===== config.mk =====
export PLATFORM = ihp-sg13g2
export DESIGN_NAME = combo_lock_ctrl
export DESIGN_NICKNAME = d
export VERILOG_FILES = /design/src/rtl/combo_pkg.sv /design/src/rtl/lockout_timer.sv /design/src/rtl/combo_lock_ctrl.sv
export SDC_FILE = /design/constraint.sdc
export NUM_CORES = 1
export LEC_CHECK = 0
export BUFFER_PORTS_ARGS = -buffer_cell sg13g2_buf_2
export CAP_MARGIN = 20
export CORE_ASPECT_RATIO = 0.9
export CORE_MARGIN = 17
export CORE_UTILIZATION = 60
export DETAILED_ROUTE_END_ITERATION = 10
export HOLD_SLACK_MARGIN = 0.12
export PLACE_DENSITY = 0.79
export SYNTH_ARGS = -nofsm -noshare
export SYNTH_HDL_FRONTEND = slang
export SYNTH_SLANG_ARGS = --single-unit

===== constraint.sdc =====
create_clock -name clk -period 1.8 [get_ports clk]
set_input_delay 0.54 -clock clk [delete_from_list [all_inputs] [get_ports clk]]
set_output_delay 0.54 -clock clk [all_outputs]
set_load 0.02 [all_outputs]

===== src/rtl/combo_pkg.sv =====
// Shared types and default parameters for the combination lock controller.
package combo_pkg;

  typedef enum logic [2:0] {
    ST_ENTRY   = 3'd0,
    ST_OPEN    = 3'd1,
    ST_FAIL    = 3'd2,
    ST_LOCKOUT = 3'd3,
    ST_PROG    = 3'd4
  } state_e;

  typedef logic [3:0] bcd_t;

  localparam int          CODE_LEN_DEF    = 6;
  localparam int          MAX_TRIES_DEF   = 3;
  localparam int          LOCKOUT_CYC_DEF = 16;
  localparam logic [23:0] CODE_INIT_DEF   = 24'h012345;

endpackage


===== src/rtl/lockout_timer.sv =====
// One-shot down-counter: done_o fires in the LOCKOUT_CYC-th cycle after start_i.
module lockout_timer #(
  parameter int LOCKOUT_CYC = 16
) (
  input  logic clk,
  input  logic rst_n,
  input  logic start_i,
  output logic done_o
);

  localparam int CW = $clog2(LOCKOUT_CYC + 1);

  logic [CW-1:0] cnt_q, cnt_d;

  always_comb begin
    cnt_d = cnt_q;
    if (start_i)             cnt_d = CW'(LOCKOUT_CYC);
    else if (cnt_q != '0)    cnt_d = cnt_q - CW'(1);
  end

  always_ff @(posedge clk) begin
    if (!rst_n) cnt_q <= '0;
    else        cnt_q <= cnt_d;
  end

  // Loaded on the edge entering lockout, so the last count lands on the exit edge.
  assign done_o = (cnt_q == CW'(1));

endmodule


===== src/rtl/combo_lock_ctrl.sv =====
// Digit-entry combination lock with retry limit, timed lockout and reprogramming.
module combo_lock_ctrl
  import combo_pkg::*;
#(
  parameter int                      CODE_LEN    = CODE_LEN_DEF,
  parameter int                      MAX_TRIES   = MAX_TRIES_DEF,
  parameter int                      LOCKOUT_CYC = LOCKOUT_CYC_DEF,
  parameter logic [4*CODE_LEN-1:0]   CODE_INIT   = CODE_INIT_DEF
) (
  input  logic       clk,
  input  logic       rst_n,
  input  logic [3:0] digit_in,
  input  logic       enter,
  input  logic       close,
  input  logic       prog,
  output logic [2:0] state_o,
  output logic [2:0] digit_idx,
  output logic [1:0] tries_left,
  output logic       unlocked,
  output logic       err
);

  state_e     state_q, state_d;
  logic [2:0] idx_q, idx_d;
  logic [1:0] tries_q, tries_d;
  logic       mism_q, mism_d;
  logic       err_q, err_d;
  logic       unl_q, unl_d;
  bcd_t       code_q   [CODE_LEN];
  bcd_t       code_d   [CODE_LEN];
  bcd_t       shadow_q [CODE_LEN];
  bcd_t       shadow_d [CODE_LEN];

  logic       tmr_start, tmr_done;
  logic       dig_ok, last_dig, mism_n;

  lockout_timer #(.LOCKOUT_CYC(LOCKOUT_CYC)) u_tmr (
    .clk    (clk),
    .rst_n  (rst_n),
    .start_i(tmr_start),
    .done_o (tmr_done)
  );

  assign dig_ok   = (digit_in <= 4'd9);
  assign last_dig = (idx_q == 3'(CODE_LEN - 1));
  assign mism_n   = mism_q | (digit_in != code_q[idx_q]);

  always_comb begin
    state_d   = state_q;
    idx_d     = idx_q;
    tries_d   = tries_q;
    mism_d    = mism_q;
    err_d     = 1'b0;
    tmr_start = 1'b0;
    code_d    = code_q;
    shadow_d  = shadow_q;

    unique case (state_q)
      ST_ENTRY: begin
        if (close) begin
          idx_d  = '0;
          mism_d = 1'b0;
        end else if (enter) begin
          if (!dig_ok) begin
            err_d = 1'b1;
          end else if (!last_dig) begin
            idx_d  = idx_q + 3'd1;
            mism_d = mism_n;
          end else begin
            idx_d = '0;
            if (!mism_n) begin
              state_d = ST_OPEN;
              tries_d = 2'(MAX_TRIES);
              mism_d  = 1'b0;
            end else begin
              tries_d = tries_q - 2'd1;
              mism_d  = 1'b1;
              if (tries_q == 2'd1) begin
                state_d   = ST_LOCKOUT;
                tmr_start = 1'b1;
              end else begin
                state_d = ST_FAIL;
              end
            end
          end
        end
      end

      ST_OPEN: begin
        if (close) begin
          state_d = ST_ENTRY;
          idx_d   = '0;
          mism_d  = 1'b0;
        end else if (enter && prog) begin
          state_d = ST_PROG;
          idx_d   = '0;
        end
      end

      ST_FAIL: begin
        if (close) begin
          state_d = ST_ENTRY;
          idx_d   = '0;
          mism_d  = 1'b0;
        end else if (enter) begin
          err_d = 1'b1;
        end
      end

      ST_LOCKOUT: begin
        if (!close && enter) err_d = 1'b1;
        if (tmr_done) begin
          state_d = ST_ENTRY;
          tries_d = 2'(MAX_TRIES);
          idx_d   = '0;
          mism_d  = 1'b0;
        end
      end

      ST_PROG: begin
        if (close) begin
          state_d = ST_ENTRY;
          idx_d   = '0;
          mism_d  = 1'b0;
        end else if (enter) begin
          if (!dig_ok) begin
            err_d = 1'b1;
          end else begin
            shadow_d[idx_q] = digit_in;
            if (last_dig) begin
              // Commit the whole shadow, including the digit arriving this cycle.
              for (int i = 0; i < CODE_LEN; i++)
                code_d[i] = (3'(i) == idx_q) ? digit_in : shadow_q[i];
              state_d = ST_OPEN;
              idx_d   = '0;
            end else begin
              idx_d = idx_q + 3'd1;
            end
          end
        end
      end

      default: state_d = ST_ENTRY;
    endcase

    unl_d = (state_d == ST_OPEN) || (state_d == ST_PROG);
  end

  always_ff @(posedge clk) begin
    if (!rst_n) begin
      state_q <= ST_ENTRY;
      idx_q   <= '0;
      tries_q <= 2'(MAX_TRIES);
      mism_q  <= 1'b0;
      err_q   <= 1'b0;
      unl_q   <= 1'b0;
      for (int i = 0; i < CODE_LEN; i++) begin
        code_q[i]   <= CODE_INIT[4*(CODE_LEN-1-i) +: 4];
        shadow_q[i] <= '0;
      end
    end else begin
      state_q  <= state_d;
      idx_q    <= idx_d;
      tries_q  <= tries_d;
      mism_q   <= mism_d;
      err_q    <= err_d;
      unl_q    <= unl_d;
      code_q   <= code_d;
      shadow_q <= shadow_d;
    end
  end

  assign state_o    = state_q;
  assign digit_idx  = idx_q;
  assign tries_left = tries_q;
  assign unlocked   = unl_q;
  assign err        = err_q;

endmodule


==> summary by stage <==
Run status
The run finished, with violations left. The checks that failed: max-fanout violations.

STA
For the pin with the worst max-slew slack, the measured transition is 0.363 ns. The final number of hold-violating endpoints is 0. Clock skew on the completed layout was measured at 0.00503 ns. The number of max-fanout violations in the final report is 1.

The portion of the clock cycle consumed by the worst path in the final layout is 92.5%. Final hold analysis gives a worst-case slack of 0.305 ns. In this run the tightest slew margin relative to its limit is 85.5%.

The achievable frequency is 600 MHz. The final count of pins violating max slew is 0. Setup violations remaining at the end of the flow were counted as 0.

Setup repair after global routing left no endpoint under its margin. The time the worst path needs with I/O delays and setup is 1.67 ns. The summed negative setup slack over all endpoints is 0 ns.

Clock network
The maximum level of the CTS H-tree is 4. The number of sinks on the clock net is 60. The clock tree from TritonCTS is built. The post-cts hold buffer count is 0. Clock-pin slew was measured on the worst setup and hold paths at 0.03 ns. Post-CTS repair changed the size of 0 cells. The number of buffers added by the clock tree synthesis step is 17. The clock passes through at most 2 buffers. The number of setup buffers added after CTS is 0. In this run the clock root is driven by a buf_4.

For the worst-skew pair, the clock arrives at the later sink with an insertion delay of 0.33 ns.

Power
The analysis attributes to cell leakage a power of 210 nW. The clock network is responsible for 35.7% of the overall power. The analysis attributes to net switching a power of 0.490 mW.

The cell-internal power is 2.51 mW. The fraction of power spent switching nets is 16.3%. The power density relative to cell area is 407 nW/um^2. The sequential share of power is 59.5%. In this run, the combinational gates consume 4.8% of the power. IR analysis of the VDD net gives a maximum drop of 0.00537 V.

Finish
The library cell used most frequently in the layout, excluding fill and tap cells, is nand2_1. The count of filler cells inserted in the layout is 493. The area growth from synthesis to layout is 16.2%. For this run, the post-layout net count is 538. The library cells used most frequently in the layout, excluding fill and tap cells, are 61 x nand2_1, 60 x dfrbpq_1, 60 x tiehi.

The diode insertion count for antenna repair is 0. The final design area excluding fillers is 7350 sq um. The area used by multi-input combinational logic is 3010 sq um. The area taken by flip-flops and latches is 2940 sq um.

Of the cells placed in the final design, the portion with a size suffix greater than 1 is 8.47%.

Synth
The share of the Yosys chip area taken by registers is 46.5%. The post-synthesis sequential element count is 60. The number of cells produced by synthesis is 415. The synthesized cell area is 6330 sq um. For this run, the number of Yosys warnings is 1. The netlist uses 34 different library cells. Dividing the synthesized area by the synthesized cell count gives 15.2 sq um.

Floorplanning
The top-level port count is 19. The initial core utilization is 62.3%. The die extent in x is 142 um. The row count is 25.

The height of the die is 131 um. Tap insertion was completed with 0 tapcells. The die covers 18700 sq um. The core region is 10200 sq um.

Route
For this run, the detailed router's first-pass iteration total came to 4. The DRC violation total after the first TritonRoute iteration is 209. In the routed layout, each cell is associated on average with a via count of 5.94.

The routed length per placed instance is 22.5 um. The post-detailed-route count of antenna-violating nets is 0. The via total after detailed routing is 3153. The number of remaining DRC errors is 0. Wires add up to 12000 um.

Worst setup path
The maximum fanout encountered on the critical timing path is 8. STA puts the critical path data required time at 1.26 ns. The worst register-to-register path has a setup slack of 0.19 ns.

The worst setup path is launched from a flop. STA classifies the critical path endpoint as an output pin. The worst setup path category is reg -> out. The worst path arrival time is 1.13 ns.

GRT
The initial antenna violation count is 0. The first global-routing pass estimated 19200 um of wire. The maximum number of pins on one net before global-route repair is 17. In the global route stage, overall resource usage came out at 9.01%. The via count of the first global-routing pass is 3160. Summed over all layers, the global routing overflow is 0.

Min path
In this run the worst hold path is classified as reg -> reg.

Placed design
The congestion estimate from routability-driven global placement came to 0.469. The placed cell area is 6940 sq um. In this run the tool buffered the top-level ports with 18 buffer cells. The HPWL after detailed placement is 9150 um.

Job
The tool flagged a number of max-cap violations equal to 0.
## logic make-up (layout without fill, tap and decap cells)
kind of cell | after synthesis | after routing | share of synthesized area [%]
mux | 21 | 21 | 6.65
simple gates | 206 | 206 | 27.3
other cells | 1 | 60 | 0.115
buf+inv | 39 | 96 | 5.88
flops | 60 | 60 | 46.5
compound gates | 88 | 88 | 13.6
## path summary, 6_finish.rpt
kind | startpoint | to | cells past startpoint
worst min register to register | shadow_q[19] | shadow_q[19] | 2
worst min-delay path | shadow_q[19] | shadow_q[19] | 2
worst max-delay path | digit_idx[2] | digit_idx[2] | 3
worst max register to register | digit_idx[0] | u_tmr.cnt_q[3] | 8
## power groups by stage
stage	Clock (mW)	Sequential (mW)	Combinational (mW)
floorplan	0	1.80	0.0995
global placement	0	1.80	0.137
detailed placement	0	1.80	0.140
CTS	1.08	1.78	0.141
global route	1.14	1.78	0.159
finish	1.07	1.78	0.145
## per-stage QoR
step | utilization (%) | cells | total power, mW | setup WS [ns]
finish | 72.4 | 531 | 3.00 | 0.135
global route | 72.4 | 531 | 3.08 | 0.0282
CTS | 72.4 | 531 | 3.00 | 0.129
detailed placement | 68.3 | 510 | 1.94 | 0.0835
global placement | 68.3 | 510 | 1.94 | 0.106
floorplan | - | 474 | 1.90 | 0.225
## Yosys cell counts (all sizes together)
library cell	count	share of area (%)
nand2	62	7.2
dfrbpq	60	46
nor2	54	6.3
a21oi	40	5.9
o21ai	33	4.7
buf	26	4.7
nor3	22	3.5
nand3	21	3.0
mux2	19	5.4
and2	13	1.9
inv	13	1.1
nand2b	12	1.7
a22oi	7	1.2
nor2b	5	0.72
or2	5	0.72
a21o	4	0.80
a221oi	4	0.92
nand4	3	0.52
or3	3	0.60
and3	2	0.40
mux4	2	1.2
nand3b	2	0.40
nor4	1	0.17
or4	1	0.23
tiehi	1	0.11
## sequential cells by signal (all words and copies together) (netlist names)
register	cells
code_q	24
shadow_q	20
mism_q	1
u_tmr.cnt_q	5
err	1
digit_idx	3
unlocked	1
state_o	3
tries_left	2
## critical path: stages (launching register included)
cell and delay, ns:
dfrbpq_1 0.29, buf_1 0.18, buf_1 0.18, buf_2 0.14
## area by class of cell
type	instances	share of cell area (%)
repair buffers	62	6.59
tie cells	60	5.92
clock inverters	4	0.296
clock buffers	17	5.33
inverters	13	0.987
multi-input cells	315	40.9
flip-flops and latches	60	40.0
## metal layers
| metal | vias to the layer above | wire length, um | track usage [%] |
|---|---|---|---|
| Metal1 | 1640 | - | - |
| Metal4 | 2 | 238 | 0.0242 |
| Metal5 | - | 8 | 0 |
| Metal2 | 1439 | 6380 | 22.1 |
| Metal3 | 72 | 5330 | 14.6 |
(Power assumes the default switching activity.)
